### src/rtl/stage_1_dispatcher_pkg.sv
// rtl/stage_1_dispatcher_pkg.sv - shared state encodings, widths and float constants
//
// Purpose: common definitions for the stage-1 dispatcher, its interface,
// its result register and the benches that drive them.
package stage_1_dispatcher_pkg;

    localparam int FLT_DATA_WIDTH = 32;
    localparam int N_RESULTS      = 6;

    typedef logic [2:0] state_t;

    localparam state_t LOAD_ONE = 3'd0;
    localparam state_t LOAD_TWO = 3'd1;
    localparam state_t FIRE     = 3'd2;
    localparam state_t WAIT     = 3'd3;
    localparam state_t HOLD     = 3'd4;

    // Canonical IEEE-754 single-precision values.
    localparam logic [31:0] FLT_ZERO    = 32'h0000_0000;
    localparam logic [31:0] FLT_HALF    = 32'h3F00_0000;
    localparam logic [31:0] FLT_ONE     = 32'h3F80_0000;
    localparam logic [31:0] FLT_TWO     = 32'h4000_0000;
    localparam logic [31:0] FLT_NEG_ONE = 32'hBF80_0000;

endpackage

### src/rtl/stage_1_dispatcher_if.sv
// rtl/stage_1_dispatcher_if.sv - operand, stage-1 and result buses of the dispatcher
//
// Purpose: bundles the operand stream (in_*), the stage-1 start/done bus (s1_*),
// the result stream (res_*) and the status outputs (timeout, err_count, busy).
// Modports: master = dispatcher side, slave = environment side.
interface stage_1_dispatcher_if
    import stage_1_dispatcher_pkg::*;
#(
    parameter int W  = FLT_DATA_WIDTH,
    parameter int EW = 8
);
    logic         in_valid;
    logic         in_ready;
    logic [W-1:0] in_data;

    logic         s1_start;
    logic [W-1:0] s1_x_one;
    logic [W-1:0] s1_x_two;
    logic         s1_done;
    logic [W-1:0] s1_out_one;
    logic [W-1:0] s1_out_two;
    logic [W-1:0] s1_half_one;
    logic [W-1:0] s1_half_two;
    logic [W-1:0] s1_square_one;
    logic [W-1:0] s1_square_two;

    logic         res_valid;
    logic         res_ready;
    logic [W-1:0] res_out_one;
    logic [W-1:0] res_out_two;
    logic [W-1:0] res_half_one;
    logic [W-1:0] res_half_two;
    logic [W-1:0] res_square_one;
    logic [W-1:0] res_square_two;

    logic          timeout;
    logic [EW-1:0] err_count;
    logic          busy;

    modport master (
        input  in_valid, in_data,
        output in_ready,
        output s1_start, s1_x_one, s1_x_two,
        input  s1_done, s1_out_one, s1_out_two, s1_half_one, s1_half_two,
               s1_square_one, s1_square_two,
        output res_valid, res_out_one, res_out_two, res_half_one, res_half_two,
               res_square_one, res_square_two,
        input  res_ready,
        output timeout, err_count, busy
    );

    modport slave (
        output in_valid, in_data,
        input  in_ready,
        input  s1_start, s1_x_one, s1_x_two,
        output s1_done, s1_out_one, s1_out_two, s1_half_one, s1_half_two,
               s1_square_one, s1_square_two,
        input  res_valid, res_out_one, res_out_two, res_half_one, res_half_two,
               res_square_one, res_square_two,
        output res_ready,
        input  timeout, err_count, busy
    );

endinterface

### src/rtl/stage_1_result_reg.sv
// rtl/stage_1_result_reg.sv - six-word capture register with load and clear
//
// Purpose: holds the six stage-1 results between capture and hand-off.
// Ports: clk, rst (async active-low), clk_en (hold when low), load, clear
// (clear wins over load), d (six words in), q (six words out).
module stage_1_result_reg
    import stage_1_dispatcher_pkg::*;
#(
    parameter int W = FLT_DATA_WIDTH
) (
    input  logic                        clk,
    input  logic                        rst,
    input  logic                        clk_en,
    input  logic                        load,
    input  logic                        clear,
    input  logic [N_RESULTS-1:0][W-1:0] d,
    output logic [N_RESULTS-1:0][W-1:0] q
);

    always_ff @(posedge clk or negedge rst) begin
        if (!rst) begin
            q <= '0;
        end else if (clk_en) begin
            if (clear) begin
                q <= '0;
            end else if (load) begin
                q <= d;
            end
        end
    end

endmodule

### src/rtl/stage_1_dispatcher.sv
// rtl/stage_1_dispatcher.sv - pairs operands, runs the stage-1 start/done handshake, holds results
//
// Purpose: accepts two operands, pulses s1_start, waits for s1_done (with a
// timeout), captures the six results and offers them on res_valid/res_ready.
// Ports: clk, rst (async active-low), clk_en (global enable),
// bus (stage_1_dispatcher_if.master: in_*, s1_*, res_*, timeout, err_count, busy).
module stage_1_dispatcher
    import stage_1_dispatcher_pkg::*;
#(
    parameter int FLT_DATA_WIDTH = stage_1_dispatcher_pkg::FLT_DATA_WIDTH,
    parameter int TIMEOUT_CYCLES = 64,
    parameter int ERR_WIDTH      = 8
) (
    input  logic                   clk,
    input  logic                   rst,
    input  logic                   clk_en,
    stage_1_dispatcher_if.master   bus
);

    localparam int CW = (TIMEOUT_CYCLES > 2) ? $clog2(TIMEOUT_CYCLES) : 1;
    localparam logic [CW-1:0] WAIT_LAST = CW'(TIMEOUT_CYCLES - 1);

    state_t                                  state;
    state_t                                  state_nxt;
    logic [CW-1:0]                           wait_cnt;
    logic [FLT_DATA_WIDTH-1:0]               x_one;
    logic [FLT_DATA_WIDTH-1:0]               x_two;
    logic                                    res_valid;
    logic                                    timeout;
    logic [ERR_WIDTH-1:0]                    err_cnt;
    logic [N_RESULTS-1:0][FLT_DATA_WIDTH-1:0] s1_res;
    logic [N_RESULTS-1:0][FLT_DATA_WIDTH-1:0] res_q;

    logic done_hit;
    logic expire;

    // A done on the last counted cycle takes priority over the timeout.
    assign done_hit = (state == WAIT) && bus.s1_done;
    assign expire   = (state == WAIT) && !bus.s1_done && (wait_cnt == WAIT_LAST);

    // State register
    always_ff @(posedge clk or negedge rst) begin
        if (!rst) begin
            state <= LOAD_ONE;
        end else if (clk_en) begin
            state <= state_nxt;
        end
    end

    // Next-state logic
    always_comb begin
        state_nxt = state;
        case (state)
            LOAD_ONE: if (bus.in_valid) state_nxt = LOAD_TWO;
            LOAD_TWO: if (bus.in_valid) state_nxt = FIRE;
            FIRE:     state_nxt = WAIT;
            WAIT: begin
                if (bus.s1_done) begin
                    state_nxt = HOLD;
                end else if (wait_cnt == WAIT_LAST) begin
                    state_nxt = LOAD_ONE;
                end
            end
            HOLD:     if (bus.res_ready) state_nxt = LOAD_ONE;
            default:  state_nxt = LOAD_ONE;
        endcase
    end

    // State-decoded outputs; s1_start is a state decode so it stretches
    // naturally while clk_en is low.
    always_comb begin
        bus.in_ready = 1'b0;
        bus.s1_start = 1'b0;
        bus.busy     = 1'b1;
        case (state)
            LOAD_ONE: begin
                bus.in_ready = 1'b1;
                bus.busy     = 1'b0;
            end
            LOAD_TWO: bus.in_ready = 1'b1;
            FIRE:     bus.s1_start = 1'b1;
            default:  ;
        endcase
    end

    // Operand latches, wait counter, result handshake and error tracking
    always_ff @(posedge clk or negedge rst) begin
        if (!rst) begin
            x_one     <= '0;
            x_two     <= '0;
            wait_cnt  <= '0;
            res_valid <= 1'b0;
            timeout   <= 1'b0;
            err_cnt   <= '0;
        end else if (clk_en) begin
            timeout <= expire;
            if ((state == LOAD_ONE) && bus.in_valid) begin
                x_one <= bus.in_data;
            end
            if ((state == LOAD_TWO) && bus.in_valid) begin
                x_two <= bus.in_data;
            end
            if (state == FIRE) begin
                wait_cnt <= '0;
            end else if ((state == WAIT) && !bus.s1_done) begin
                wait_cnt <= wait_cnt + 1'b1;
            end
            if (expire && (err_cnt != {ERR_WIDTH{1'b1}})) begin
                err_cnt <= err_cnt + 1'b1;
            end
            if (done_hit) begin
                res_valid <= 1'b1;
            end else if ((state == HOLD) && bus.res_ready) begin
                res_valid <= 1'b0;
            end
        end
    end

    assign s1_res = {bus.s1_square_two, bus.s1_square_one, bus.s1_half_two,
                     bus.s1_half_one, bus.s1_out_two, bus.s1_out_one};

    // Results stay put after hand-off; only a new capture replaces them.
    stage_1_result_reg #(
        .W (FLT_DATA_WIDTH)
    ) u_result_reg (
        .clk    (clk),
        .rst    (rst),
        .clk_en (clk_en),
        .load   (done_hit),
        .clear  (1'b0),
        .d      (s1_res),
        .q      (res_q)
    );

    assign bus.s1_x_one       = x_one;
    assign bus.s1_x_two       = x_two;
    assign bus.res_valid      = res_valid;
    assign bus.res_out_one    = res_q[0];
    assign bus.res_out_two    = res_q[1];
    assign bus.res_half_one   = res_q[2];
    assign bus.res_half_two   = res_q[3];
    assign bus.res_square_one = res_q[4];
    assign bus.res_square_two = res_q[5];
    assign bus.timeout        = timeout;
    assign bus.err_count      = err_cnt;

endmodule

### src/flat_wrapper.sv
// flat-port wrapper written by rule: the top's interface ports become plain ports
module stage_1_dispatcher_flat import stage_1_dispatcher_pkg::*;
#(
    parameter int FLT_DATA_WIDTH = stage_1_dispatcher_pkg::FLT_DATA_WIDTH,
    parameter int TIMEOUT_CYCLES = 64,
    parameter int ERR_WIDTH      = 8
)
  (clk, rst, clk_en, bus_in_valid, bus_in_data, bus_in_ready, bus_s1_start, bus_s1_x_one, bus_s1_x_two, bus_s1_done, bus_s1_out_one, bus_s1_out_two, bus_s1_half_one, bus_s1_half_two, bus_s1_square_one, bus_s1_square_two, bus_res_valid, bus_res_out_one, bus_res_out_two, bus_res_half_one, bus_res_half_two, bus_res_square_one, bus_res_square_two, bus_res_ready, bus_timeout, bus_err_count, bus_busy);
  stage_1_dispatcher_if #(.W((FLT_DATA_WIDTH)), .EW((8))) bus_i ();
  input  logic clk;
  input  logic rst;
  input  logic clk_en;
  input wire logic [$bits(bus_i.in_valid)-1:0] bus_in_valid;
  input wire logic [$bits(bus_i.in_data)-1:0] bus_in_data;
  output wire logic [$bits(bus_i.in_ready)-1:0] bus_in_ready;
  output wire logic [$bits(bus_i.s1_start)-1:0] bus_s1_start;
  output wire logic [$bits(bus_i.s1_x_one)-1:0] bus_s1_x_one;
  output wire logic [$bits(bus_i.s1_x_two)-1:0] bus_s1_x_two;
  input wire logic [$bits(bus_i.s1_done)-1:0] bus_s1_done;
  input wire logic [$bits(bus_i.s1_out_one)-1:0] bus_s1_out_one;
  input wire logic [$bits(bus_i.s1_out_two)-1:0] bus_s1_out_two;
  input wire logic [$bits(bus_i.s1_half_one)-1:0] bus_s1_half_one;
  input wire logic [$bits(bus_i.s1_half_two)-1:0] bus_s1_half_two;
  input wire logic [$bits(bus_i.s1_square_one)-1:0] bus_s1_square_one;
  input wire logic [$bits(bus_i.s1_square_two)-1:0] bus_s1_square_two;
  output wire logic [$bits(bus_i.res_valid)-1:0] bus_res_valid;
  output wire logic [$bits(bus_i.res_out_one)-1:0] bus_res_out_one;
  output wire logic [$bits(bus_i.res_out_two)-1:0] bus_res_out_two;
  output wire logic [$bits(bus_i.res_half_one)-1:0] bus_res_half_one;
  output wire logic [$bits(bus_i.res_half_two)-1:0] bus_res_half_two;
  output wire logic [$bits(bus_i.res_square_one)-1:0] bus_res_square_one;
  output wire logic [$bits(bus_i.res_square_two)-1:0] bus_res_square_two;
  input wire logic [$bits(bus_i.res_ready)-1:0] bus_res_ready;
  output wire logic [$bits(bus_i.timeout)-1:0] bus_timeout;
  output wire logic [$bits(bus_i.err_count)-1:0] bus_err_count;
  output wire logic [$bits(bus_i.busy)-1:0] bus_busy;
  assign bus_i.in_valid = bus_in_valid;
  assign bus_i.in_data = bus_in_data;
  assign bus_in_ready = bus_i.in_ready;
  assign bus_s1_start = bus_i.s1_start;
  assign bus_s1_x_one = bus_i.s1_x_one;
  assign bus_s1_x_two = bus_i.s1_x_two;
  assign bus_i.s1_done = bus_s1_done;
  assign bus_i.s1_out_one = bus_s1_out_one;
  assign bus_i.s1_out_two = bus_s1_out_two;
  assign bus_i.s1_half_one = bus_s1_half_one;
  assign bus_i.s1_half_two = bus_s1_half_two;
  assign bus_i.s1_square_one = bus_s1_square_one;
  assign bus_i.s1_square_two = bus_s1_square_two;
  assign bus_res_valid = bus_i.res_valid;
  assign bus_res_out_one = bus_i.res_out_one;
  assign bus_res_out_two = bus_i.res_out_two;
  assign bus_res_half_one = bus_i.res_half_one;
  assign bus_res_half_two = bus_i.res_half_two;
  assign bus_res_square_one = bus_i.res_square_one;
  assign bus_res_square_two = bus_i.res_square_two;
  assign bus_i.res_ready = bus_res_ready;
  assign bus_timeout = bus_i.timeout;
  assign bus_err_count = bus_i.err_count;
  assign bus_busy = bus_i.busy;
  stage_1_dispatcher #(.FLT_DATA_WIDTH(FLT_DATA_WIDTH), .TIMEOUT_CYCLES(TIMEOUT_CYCLES), .ERR_WIDTH(ERR_WIDTH)) u_core (.clk(clk), .rst(rst), .clk_en(clk_en), .bus(bus_i));
endmodule
### config.mk
export PLATFORM = ihp-sg13g2
export DESIGN_NAME = stage_1_dispatcher_flat
export DESIGN_NICKNAME = d
export VERILOG_FILES = /design/src/rtl/stage_1_dispatcher_pkg.sv /design/src/rtl/stage_1_dispatcher_if.sv /design/src/rtl/stage_1_result_reg.sv /design/src/rtl/stage_1_dispatcher.sv /design/src/flat_wrapper.sv
export SDC_FILE = /design/constraint.sdc
export NUM_CORES = 1
export LEC_CHECK = 0
export ABC_AREA = 1
export BUFFER_PORTS_ARGS = -buffer_cell sg13g2_buf_2
export CORE_UTILIZATION = 50
export CTS_BUF_LIST = sg13g2_buf_4
export CTS_CLUSTER_SIZE = 6
export DETAILED_ROUTE_END_ITERATION = 8
export GPL_ROUTABILITY_DRIVEN = 0
export GPL_TIMING_DRIVEN = 0
export PLACE_DENSITY = 0.84
export SKIP_LAST_GASP = 1
export SYNTH_ARGS = -nofsm -noshare
export SYNTH_HDL_FRONTEND = slang
export SYNTH_SLANG_ARGS = --single-unit
### constraint.sdc
create_clock -name clk -period 1.46 [get_ports clk]
set_input_delay 0.073 -clock clk [delete_from_list [all_inputs] [get_ports clk]]
set_output_delay 0.073 -clock clk [all_outputs]
set_load 0.01 [all_outputs]
# ---- After elaboration in Yosys (flattened, before gate mapping)
# Index checks and enable logic that the tools add are counted.
dict set report op_classes {
  add_sub_neg 2
  n_mul 0
  div 0
  n_lt_le_gt_ge 0
  eq_ne 10
  n_shift 0
  n_mux 13
  bitwise_logic 0
  n_reduce_logical 19
}
# cell n
set op_table {}
lappend op_table {{2-to-1 mux 3 bit} 5}
lappend op_table {{one-hot mux 3 bit (5 select lines)} 1}
lappend op_table {{2-to-1 mux 6 bit} 2}
lappend op_table {{AND reduction 2 bit} 6}
lappend op_table {{adder 8 x 1 -> 8 bit, second input constant} 1}
lappend op_table {{inequality test 8 bit, second input constant} 1}
lappend op_table {{logical AND 1 bit} 7}
lappend op_table {{adder 6 x 1 -> 6 bit, second input constant} 1}
lappend op_table {{equality test 3 x 2 -> 1 bit, second input constant} 2}
lappend op_table {{equality test 6 bit, second input constant} 1}
lappend op_table {{inequality test 2 bit, second input constant} 3}
lappend op_table {{2-to-1 mux 1 bit} 5}
lappend op_table {{AND reduction 5 bit} 1}
lappend op_table {{nonzero test 2 bit} 2}
lappend op_table {{equality test 3 x 1 -> 1 bit, second input constant} 1}
lappend op_table {{equality test 3 bit, second input constant} 1}
lappend op_table {{logical NOT 3 bit} 1}
lappend op_table {{inequality test 3 bit, second input constant} 1}
lappend op_table {{OR reduction 2 bit} 1}
lappend op_table {{logical NOT 1 bit} 1}
dict set report word_totals {
  ff_bits 275
  latch_bits 0
  ram_bits 0
  rom_bits 0
  input_bits 230
  out_inout_bits 269
  word_cells 57
  n_memories 0
}

# ---- Longest topological paths before layout
# Gate-level depths: netlist of the first run.
dict set report depth {
  word_depth 5
  ltp_mapped 9
  ltp_nobuf 8
}

# ---- By module
# From an unflattened synthesis of the first run, not the netlist that was laid out.
dict set report hier_totals {
  hier_cells 1224
  area_unflattened_um2 22797.9
}
# mod instances cells_each area_per_inst_um2 seq_area_each_um2
set modules_own_cells {}
lappend modules_own_cells {stage_1_result_reg 1 858 16523.7 9405.8}
lappend modules_own_cells {stage_1_dispatcher 1 366 6274.2 4066.1}

# ---- Worst setup path before layout of the first run
# No wires, ideal clock.
dict set report synth_path {
  path_kind {reg-to-reg}
  from {register u_core.state[2]}
  to {register u_core.u_result_reg.q[0] (netlist name)}
  setup_time_ns 0.122
  t_arrival_ns 0.952
  required_time_ns 1.338
  slack_ns 0.386
  path_stages_with_launch 8
  path_buffers 3
  period_less_slack_ns 1.074
  cell_sequence {dfrbpq_1 > inv_8 > nand3_1 > nor3_1 > buf_2 > buf_8 > buf_8 > mux2_1}
}
dict set report synth_between {
  elab_chain_len 3
}
# item line_no
set synth_lines {}
lappend synth_lines {{start, declared} stage_1_dispatcher.sv:23} ;# state_t state;
lappend synth_lines {{start signal, assigned} stage_1_dispatcher.sv:46} ;# state <= state_nxt;
lappend synth_lines {{equality test 3 x 2 -> 1 bit} stage_1_dispatcher.sv:38} ;# assign done_hit = (state == WAIT) && bus.s1_done;
lappend synth_lines {{logical AND 1 bit} stage_1_dispatcher.sv:38}
lappend synth_lines {{AND reduction 2 bit (no source line)} -}
lappend synth_lines {{end signal, assigned} stage_1_result_reg.sv:22} ;# q <= '0;
lappend synth_lines {{end signal, assigned} stage_1_result_reg.sv:25} ;# q <= '0;
lappend synth_lines {{end signal, assigned} stage_1_result_reg.sv:27} ;# q <= d;
lappend synth_lines {{end, declared} stage_1_result_reg.sv:17} ;# output logic [N_RESULTS-1:0][W-1:0] q
# No other way between the ends.
# A chain may end at the register's enable or synchronous reset.

# ---- Worst setup path after layout of the first run
dict set report layout_path {
  from {register u_core.state[0]}
  to {register u_core.u_result_reg.q[102] (netlist name)}
}
# The elaborated chain is that of the path after synthesis.

==> impl_results.md, run 1 <==
- Outcome: complete, no violations
- DR pass1 iterations: 5
- Core footprint: around 39,000 sq um
- Worst hold path endpoint: u_core.state[0]
- Count of final max-slew check failures: 0
- Post-Route WL: about 65,000 microns
- Critical Path End Type: flop
- R2r worst-path depth: 8
- Seq cells post-synth: around 280
- Non-Filler Instances: 1,647
- Yosys top cell by area: dfrbpq_1
- Crit-path slowest cell: dfrbpq_1
- Reg2Reg Setup Slack: between 0.1 and 0.15 ns
- DR top layer: Metal5
- DR WL/cell: between 30 and 40 microns
- Startpoint types: flop
- Crit path cell chain: nand3_1 > nor3_1 > buf_2 > buf_8 > buf_8 > buf_8 > buf_2 > mux2_1
- Clock root cell: buf_4
- Nets@finish: 1,869
- Total power: 0.02719 W
- Setup Viol. Count Final: 0
- DR vias: 9,851
- Mean post-synth cell area: 25.60 sq um
- Chip height: 233.3 microns
- Vias/cell: about 6
- Setup WS pre-CTS: -0.4708 ns
- Critical path required time: between 1.5 and 2 ns
- # Taps: 0
- Yosys warns: 1
- IO Pins: 499
- WP buf/inv: 5
- Deepest clock path buffer count: 3
- Metal4 Routed Length: approximately 3300 microns
- Die width: approximately 230 microns
- CTS H-Tree Depth: 3
- Largest net degree at the start of global routing: 9
- Worst-path clk slew: approximately 0.050 ns
- PD cells: roughly 900 nW/um^2
- Drt drc: 0
- Wl on Metal2: approximately 33,000 microns
- TritonCTS Buffers: 57
- Mapped Area: between 15,000 and 20,000 sq um
- Hold Crit Start: bus_in_valid
- Clock skew: approximately 0.037 ns
- CP dominant cell by count: buf_8
- Fin area: 29,520 sq um
- Antenna diode instance count: 0
- Worst-Skew Late Latency: just over 0.4 ns
- Largest delay share family, worst path: buffers and inverters
- Dpl cells: ~1,400
- Max_cap viols: 0
- CTS tree: done
- Worst Tran Pin Value: around 0.28 ns
- Initial antenna violation count: 0
- All-Layer GR Usage: between 10 and 15%
- Synth cell types: 23
- WHS Path Cells: 5
- Final period util: slightly above 90%
- Area grow syn2layout: 50.17%
- Util after Layout: between 70% and 80%
- Setup ws final: between 0.1 and 0.15 ns
- Post-synth top area share: between 60% and 70%
- GRT Residual Overflow: 0
- Worst R2R Start: u_core.state[0]
- FP Rows: 52
- Largest stage delay, worst path: roughly 0.24 ns
- TritonCTS Sinks: 275
- Starting Density: approximately 51%
- DP Wirelength: between 40,000 and 50,000 microns
- Placed cell area: between 20,000 and 25,000 sq um
- Hold WC Path Type: in -> reg
- Drt first-iter violations: 852
- Post-synthesis sequential area ratio: between 60 and 70%
- Antenna Nets Post-Route: 0
- R2r endpoint: u_core.u_result_reg.q[102]
- Vias in the first global route: slightly above 10,000
- Mapped Cells: between 700 and 800
- Fill cells: roughly 1,300
- Final min period: about 1.4 ns
- Max-Slew Margin vs Limit: between 80% and 90%
- Port bufs: ~500
- Leakage: between 900 and 1000 nW
- Peak VDD IR: ~15,000 uV
- First-pass GRT wire length: 90,690 microns
- Synthesized net count: between 900 and 1,000
- Layout cell share with drive strength beyond 1: 37.28%
- Critical setup path kind: reg -> reg
- Achievable Freq: 0.7406 GHz
- Routed wl Metal3: between 20,000 and 30,000 microns
- Critical Path Fanout Max: 8
- Count of final hold-check violations: 0
- Max-fanout violation count: 0
- Die area: around 54,000 sq um
- Arr. time, crit path: between 1.5 and 2 ns
- Synth area leaders: dfrbpq_1 (69%), mux2_1 (18%), o21ai_1 (3.2%)
==> layout by cell type, fill, tap and decap left out, drive strengths merged <==
master       instances
nor2                11
a21o                 3
dfrbpq             275
nor2b                6
o21ai               70
mux2               192
nand3               10
xnor2                2
nand2b               3
nand2               88
a21oi                6
dlygate4sd3        228
xor2                 2
inv                 60
nor3                10
nand4                1
nor4                 1
buf                679
==> cells in the mapped netlist <==
cell	instances
dfrbpq_1	275
buf_8	19
nor2_1	11
inv_1	49
nand2b_1	3
nor2b_1	5
mux2_1	192
buf_2	5
nand4_1	1
nor2b_2	1
buf_1	14
xor2_1	2
a21o_1	3
nand3_1	10
nor3_1	6
o21ai_1	70
nor3_2	4
xnor2_1	2
inv_8	1
nand2_1	87
nand2_2	1
a21oi_1	6
nor4_1	1
==> sequential cells by signal (all words and copies together) (netlist names) <==
signal,flops
u_core.bus.err_count,8
u_core.bus.res_valid,1
u_core.bus.s1_x_one,32
u_core.bus.s1_x_two,32
u_core.bus.timeout,1
u_core.state,3
u_core.u_result_reg.q,192
u_core.wait_cnt,6
==> layout make-up <==
class	count	area (sq um)	share of cell area, %
sequential	275	13470	45.64
timing repair buffer	812	8972	30.39
multi-input combinational	405	5309	17.98
clock buffer	57	827.4	2.802
buffer	38	595.1	2.016
inverter	50	284.9	0.9648
clock inverter	10	61.69	0.2089
==> worst max-delay path by stage <==
| stage | startpoint | endpoint | slack [ns] | cells past startpoint |
|---|---|---|---|---|
| final | u_core.state[0] | u_core.u_result_reg.q[102] | 0.11 | 8 |
| after CTS | u_core.state[1] | u_core.u_result_reg.q[57] | -0.03 | 8 |
| after global placement | rst | u_core.bus.s1_x_two[20] | -2.09 | 1 |
| after global routing | u_core.state[1] | u_core.u_result_reg.q[75] | -0.001 | 9 |
| after detailed placement | u_core.state[2] | u_core.u_result_reg.q[90] | -0.47 | 9 |
| after floorplan | u_core.state[2] | u_core.u_result_reg.q[0] | 0.39 | 7 |
==> per-stage QoR <==
step,TNS (ns),hold slack (ns)
3_5_place_dp,-48.71,0.2622
2_1_floorplan,0,0.1700
4_1_cts,-0.1075,0.009714
6_report,0,0.08578
3_3_place_gp,-543.18,0.2609
5_1_grt,-0.003091,0.06277
==> cell families after synthesis <==
kind of cell	after synthesis	synth area share [%]
mux	192	17.72
buf+inv	88	4.476
simple gates	130	5.288
compound gates	79	3.701
flops	275	68.52
xor+xnor	4	0.2953
==> power by group <==
| part | switching (W) | internal [W] |
|---|---|---|
| clock | 0.00188 | 0.00146 |
| combinational | 0.00367 | 0.00388 |
| sequential | 0.00143 | 0.0149 |
==> metal layers <==
| metal | up-vias | global-route usage, % |
|---|---|---|
| Metal4 | 2 | 1.146 |
| Metal3 | 411 | 22.64 |
| Metal5 | - | 0 |
| Metal2 | 4858 | 37.87 |
| Metal1 | 4580 | - |
==> what timing repair did <==
| item | in CTS | in global routing |
|---|---|---|
| endpoints found under the setup margin | 133 | 152 |
| hold buffers | 227 | 1 |
| hold endpoints to repair | 261 | 1 |
| pin swaps | 1 | 0 |
| setup buffers | 1 | 1 |
| gates resized for setup | 24 | 11 |
==> worst min-delay path: stages <==
cell	delay, ns
buf_2	0.06
nor3_1	0.08
nor3_1	0.06
nand2_1	0.09
o21ai_1	0.06
Power figures use the tool's default switching activity.
==> run 2, diff against run 1 <==
--- a/config.mk
+++ b/config.mk
@@ -13,6 +13,7 @@
 export DETAILED_ROUTE_END_ITERATION = 8
 export GPL_ROUTABILITY_DRIVEN = 0
 export GPL_TIMING_DRIVEN = 0
+export MAX_ROUTING_LAYER = Metal4
 export PLACE_DENSITY = 0.84
 export SKIP_LAST_GASP = 1
 export SYNTH_ARGS = -nofsm -noshare
==> run 2 against run 1 <==
Compared with the run above: hold slack better by 0.0033 ns; register-to-register slack is essentially flat; die area stayed put; highest routed layer is now Metal4; final cell count stayed put; sequential cell count unchanged; critical path depth is 1 higher; largest power group unchanged; global-route usage increased by 5.8 points; utilization hardly changed; sequential share of layout area about the same; largest cell class unchanged; power is 0.11% higher; non-clock buffer count did not move; final area about the same.
==> impl_results.md, run 2 (synthesis gave the netlist of run 1 again) <==
- IO Pins: roughly 500
- Final period util: between 90 and 100%
- Hold Crit Start: bus_in_valid
- Setup Viol. Count Final: 0
- Clock skew: approximately 0.038 ns
- Count of final hold-check violations: 0
- CTS tree: done
- Clock root cell: buf_4
- Worst-path clk slew: approximately 0.04 ns
- Worst hold path endpoint: u_core.state[0]
- Worst R2R Start: u_core.state[2]
- CTS H-Tree Depth: 3
- Wl on Metal2: approximately 34,000 microns
- Vias/cell: between 6 and 7
- Critical Path Fanout Max: 8
- Fill cells: between 1,000 and 1,500
- Largest net degree at the start of global routing: 9
- DP Wirelength: 40,090 microns
- Antenna diode instance count: 0
- Post-Route WL: 64,550 microns
- Antenna Nets Post-Route: 0
- Chip height: roughly 230 microns
- Metal4 Routed Length: ~2900 microns
- Max-Slew Margin vs Limit: between 80% and 90%
- DR pass1 iterations: 5
- Sw Share: approximately 26%
- Max-fanout violation count: 0
- Die width: 233.3 microns
- Most frequent cells in the layout: buf_2 (518), dfrbpq_1 (274), dlygate4sd3_1 (228)
- Critical path required time: 1.72 ns
- Reg2Reg Setup Slack: 0.12 ns
- Worst Tran Pin Value: 0.2768 ns
- Clk pwr share: between 10% and 20%
- Initial antenna violation count: 0
- TritonCTS Buffers: between 50 and 60
- Outcome: complete, no violations
- Hold WC Path Type: in -> reg
- Max_cap viols: 0
- R2r worst-path depth: 9
- # Taps: 0
- GRT Residual Overflow: 0
- Area grow syn2layout: 50.22%
- Port bufs: 498
- First-pass GRT wire length: roughly 91,000 microns
- Setup WS pre-CTS: -0.4708 ns
- Switching pwr: between 0.007 and 0.008 W
- WHS Path Cells: 5
- Count of final max-slew check failures: 0
- Top reg by flops: u_core.u_result_reg.q
- Worst-Skew Late Latency: 0.41 ns
- Internal Pwr Total: around 0.02 W
- FP Rows: 52
- Setup ws final: between 0.1 and 0.15 ns
- Nets@finish: 1,869
- Combinational power share: around 28%
- Max FFs per register: roughly 190
- Non-Filler Instances: about 1,600
- DR WL/cell: between 30 and 40 microns
- Core footprint: 38,870 sq um
- Startpoint types: flop
- DR vias: approximately 10,000
- TritonCTS Sinks: between 200 and 300
- Final hold slack: 0.08907 ns
- Final min period: 1.344 ns
- Peak VDD IR: between 15,000 and 20,000 uV
- Critical setup path kind: reg -> reg
- Starting Density: between 50% and 60%
- Leakage: a little over 900 nW
- Critical Path End Type: flop
- R2r endpoint: u_core.u_result_reg.q[135]
- Vias in the first global route: 10,253
- Flop pwr share: 59.9%
- Drt first-iter violations: 863
- PD cells: between 900 and 1000 nW/um^2
- Achievable Freq: ~0.74 GHz
- Deepest clock path buffer count: 3
- RSZ-0062 raised after global routing: yes
- Drt drc: 0
- Dpl cells: 1,350
- Commonest non-fill, non-tap cell in the layout: buf_2
- Layout cell share with drive strength beyond 1: between 30% and 40%
- Routed wl Metal3: roughly 28,000 microns
- Die area: 54,430 sq um
- Arr. time, crit path: around 1.6 ns
- All-Layer GR Usage: between 20% and 30%
## run 2: power by group through the flow
stage / combinational [W] / clock, W / sequential (W)
final: 0.00757 / 0.00335 / 0.0163
after global placement: 0.00648 / 0 / 0.0161
after detailed placement: 0.00671 / 0 / 0.0161
after floorplan: 0.00226 / 0 / 0.0166
after CTS: 0.00713 / 0.00321 / 0.0160
after global routing: 0.00796 / 0.00361 / 0.0165
## run 2: layout make-up
type                       instances  area [sq um]  share of cell area (%)
clock buffer                      57         827.4                   2.801
multi-input combinational        405          5316                   18.00
sequential                       275         13470                   45.62
clock inverter                    10         61.69                  0.2089
inverter                          50         284.9                  0.9645
buffer                            38         595.1                   2.015
timing repair buffer             812          8976                   30.39
## run 2: repair_timing
| action | in CTS | in global routing |
|---|---|---|
| setup buffers | 1 | 1 |
| endpoints found under the setup margin | 133 | 152 |
| resized for setup | 24 | 12 |
| hold endpoints to repair | 261 | 1 |
| pin swaps | 1 | 0 |
| hold buffers | 227 | 1 |
## run 2: how the worst max path moves through the flow
stage          cells past startpoint                    endpoint  slack [ns]             from
5_1_grt                            8     u_core.bus.s1_x_one[27]       -0.01  u_core.state[0]
3_3_place_gp                       1     u_core.bus.s1_x_two[20]       -2.09              rst
2_1_floorplan                      7    u_core.u_result_reg.q[0]        0.39  u_core.state[2]
3_5_place_dp                       9   u_core.u_result_reg.q[90]       -0.47  u_core.state[2]
6_report                           9  u_core.u_result_reg.q[135]        0.12  u_core.state[2]
4_1_cts                            8   u_core.u_result_reg.q[57]       -0.03  u_core.state[1]
## run 2: routing by layer
layer   GRT usage [%]  share of wire (%)  up-vias
Metal5              -                  0        -
Metal1              -                  -     4574
Metal3          22.63                 43      402
Metal2          38.13                 52     4974
Metal4         0.9140                4.4        0
## run 2: per-stage QoR
step	setup TNS (ns)	utilization [%]	instance area, sq um	power (W)
floorplan	0	-	19660	0.01884
global placement	-543.18	62.20	24180	0.02258
detailed placement	-48.71	63.77	24790	0.02280
CTS	-0.1075	75.82	29470	0.02634
global route	-0.02599	75.98	29530	0.02805
finish	0	75.98	29530	0.02722
## run 2: worst max-delay path: stages, from the launching register on
cell and delay, ns:
dfrbpq_2 0.24, inv_8 0.04, nand3_1 0.10, nor3_1 0.10, buf_2 0.13, buf_8 0.09
buf_8 0.10, buf_8 0.09, buf_2 0.14, mux2_1 0.20
==> run 3, diff against run 2 <==
--- a/config.mk
+++ b/config.mk
@@ -7,6 +7,7 @@
 export LEC_CHECK = 0
 export ABC_AREA = 1
 export BUFFER_PORTS_ARGS = -buffer_cell sg13g2_buf_2
+export CORE_MARGIN = 20
 export CORE_UTILIZATION = 50
 export CTS_BUF_LIST = sg13g2_buf_4
 export CTS_CLUSTER_SIZE = 6
==> run 3 against run 2 <==
Compared with the run above: routed wire length grew 4.1%; clock power decreased by 1%; combinational power rose by 2%; largest cell class unchanged.
==> impl_results.md, run 3 (synthesis gave the netlist of run 1 again) <==
- Outcome: complete, no violations
- Util after Layout: ~77%
- Top reg by flops: u_core.u_result_reg.q
- Core footprint: ~38,000 sq um
- Reg2Reg Setup Slack: between 0.08 and 0.09 ns
- Final hold slack: between 0.1 and 0.15 ns
- Area grow syn2layout: 50.25%
- Setup WS pre-CTS: -0.4550 ns
- TritonCTS Buffers: between 50 and 60
- Worst-Skew Late Latency: approximately 0.4 ns
- Worst Tran Pin Value: roughly 0.28 ns
- Vias in the first global route: between 10,000 and 15,000
- Switching pwr: about 0.0071 W
- All-Layer GR Usage: about a fifth
- CP dominant cell by count: buf_8
- Combinational power share: roughly 28%
- DR vias: a little over 10,000
- Die area: about 57,000 sq um
- Drt drc: 0
- DR WL/cell: roughly 40 microns
- Startpoint types: flop
- Largest net degree at the start of global routing: 9
- Achievable Freq: ~0.73 GHz
- IO Pins: between 400 and 500
- Max_cap viols: 0
- Fill cells: between 1,000 and 1,500
- Largest stage delay, worst path: 0.24 ns
- R2r worst-path depth: 8
- Peak VDD IR: between 10,000 and 15,000 uV
- Critical setup path kind: reg -> reg
- Crit-path slowest cell: mux2_1
- Setup ws final: ~0.083 ns
- Count of final max-slew check failures: 0
- Antenna diode instance count: 0
- Worst-path clk slew: around 0.05 ns
- Port bufs: 498
- Leakage: between 800 and 900 nW
- First-pass GRT wire length: approximately 95,000 microns
- PD cells: 926.0 nW/um^2
- Antenna Nets Post-Route: 0
- DR pass1 iterations: 6
- GRT Residual Overflow: 0
- Setup Viol. Count Final: 0
- Post-Route WL: ~67,000 microns
- Worst R2R Start: u_core.state[1]
- Internal Pwr Total: 0.02020 W
- CTS H-Tree Depth: 3
- Count of final hold-check violations: 0
- Chip height: ~240 microns
- Sw Share: 26.13%
- R2r endpoint: u_core.u_result_reg.q[183]
- Deepest clock path buffer count: 3
- Vias/cell: roughly 6
- TritonCTS Sinks: around 280
- Most frequent cells in the layout: buf_2 (511), dfrbpq_1 (274), dlygate4sd3_1 (228)
- Final period util: a little over nine tenths
- Max-Slew Margin vs Limit: between 80% and 90%
- # Taps: 0
- Critical Path Fanout Max: 8
- Setup TNS: 0 ns
- Commonest non-fill, non-tap cell in the layout: buf_2
- Crit path cell chain: buf_8 > nand3_1 > nor3_1 > buf_2 > buf_8 > buf_8 > buf_1 > mux2_1
- Clock root cell: buf_4
- DP Wirelength: 43,180 microns
- Flop pwr share: 59.7%
- Worst setup endpoint: u_core.u_result_reg.q[183]
- Placed cell area: 24,800 sq um
- Layout cell share with drive strength beyond 1: approximately 37%
- Clock skew: 0.02527 ns
- FP Rows: between 50 and 60
- Critical path required time: 1.73 ns
- CTS tree: done
- Max-fanout violation count: 0
- Fin area: approximately 30,000 sq um
- Die width: approximately 240 microns
- Final min period: about 1.4 ns
- Hold WC Path Type: in -> reg
- Max FFs per register: about 190
- Drt first-iter violations: roughly 830
- Arr. time, crit path: 1.65 ns
- Clk pwr share: 12.1%
- Nets@finish: about 1,900
- Critical path startpoint: u_core.state[1]
- Initial antenna violation count: 0
- Starting Density: between 50% and 60%
- Critical Path End Type: flop
run 3: power by group through the flow:
stage	Sequential (W)	Clock [W]	Combinational, W
3_5_place_dp	0.0161	0	0.00682
6_report	0.0163	0.00331	0.00772
2_1_floorplan	0.0166	0	0.00226
5_1_grt	0.0165	0.00352	0.00814
3_3_place_gp	0.0161	0	0.00660
4_1_cts	0.0160	0.00313	0.00730
run 3: final cells by class:
class	count	area (sq um)	area share, %
Inverter	50	284.9	0.9643
Multi-Input combinational cell	405	5311	17.98
Clock inverter	6	34.47	0.1167
Buffer	38	595.1	2.015
Timing Repair Buffer	813	9014	30.51
Sequential cell	275	13470	45.61
Clock buffer	57	827.4	2.801
run 3: repair_timing:
item,in CTS,in global routing
resized for setup,34,7
endpoints found under the setup margin,140,140
pin swaps,0,1
setup buffers,1,1
endpoints found under the hold margin,261,1
hold buffers,227,1
gates cloned,0,0
run 3: metal layers:
metal | share of wire, % | wire [microns] | GRT usage (%)
Metal2 | 52 | 34630 | 37.47
Metal3 | 44 | 29320 | 23.17
Metal4 | 4.9 | 3280 | 1.217
Metal5 | 0 | 0 | -
run 3: per-stage QoR:
stage | cells | total power [W]
finish | 1644 | 0.02735
global route | 1644 | 0.02815
CTS | 1642 | 0.02645
detailed placement | 1351 | 0.02295
global placement | 1266 | 0.02268
floorplan | 768 | 0.01884
run 3: worst min path at each step:
stage,slack (ns),from,cells after the start,endpoint
floorplan,0.17,rst,0,u_core.bus.err_count[0]
global placement,0.26,bus_s1_out_two[5],2,u_core.u_result_reg.q[37]
detailed placement,0.26,bus_s1_square_one[7],2,u_core.u_result_reg.q[135]
CTS,0.002,clk_en,3,u_core.bus.timeout
global route,0.09,bus_in_valid,7,u_core.bus.s1_x_two[31]
finish,0.11,bus_in_valid,7,u_core.bus.s1_x_two[31]
run 3: critical path: cells and delay by family (launching register included):
family        cells  cell delay (ns)
simple gates      2             0.21
flops             1             0.19
mux               1             0.24
buf+inv           5             0.63
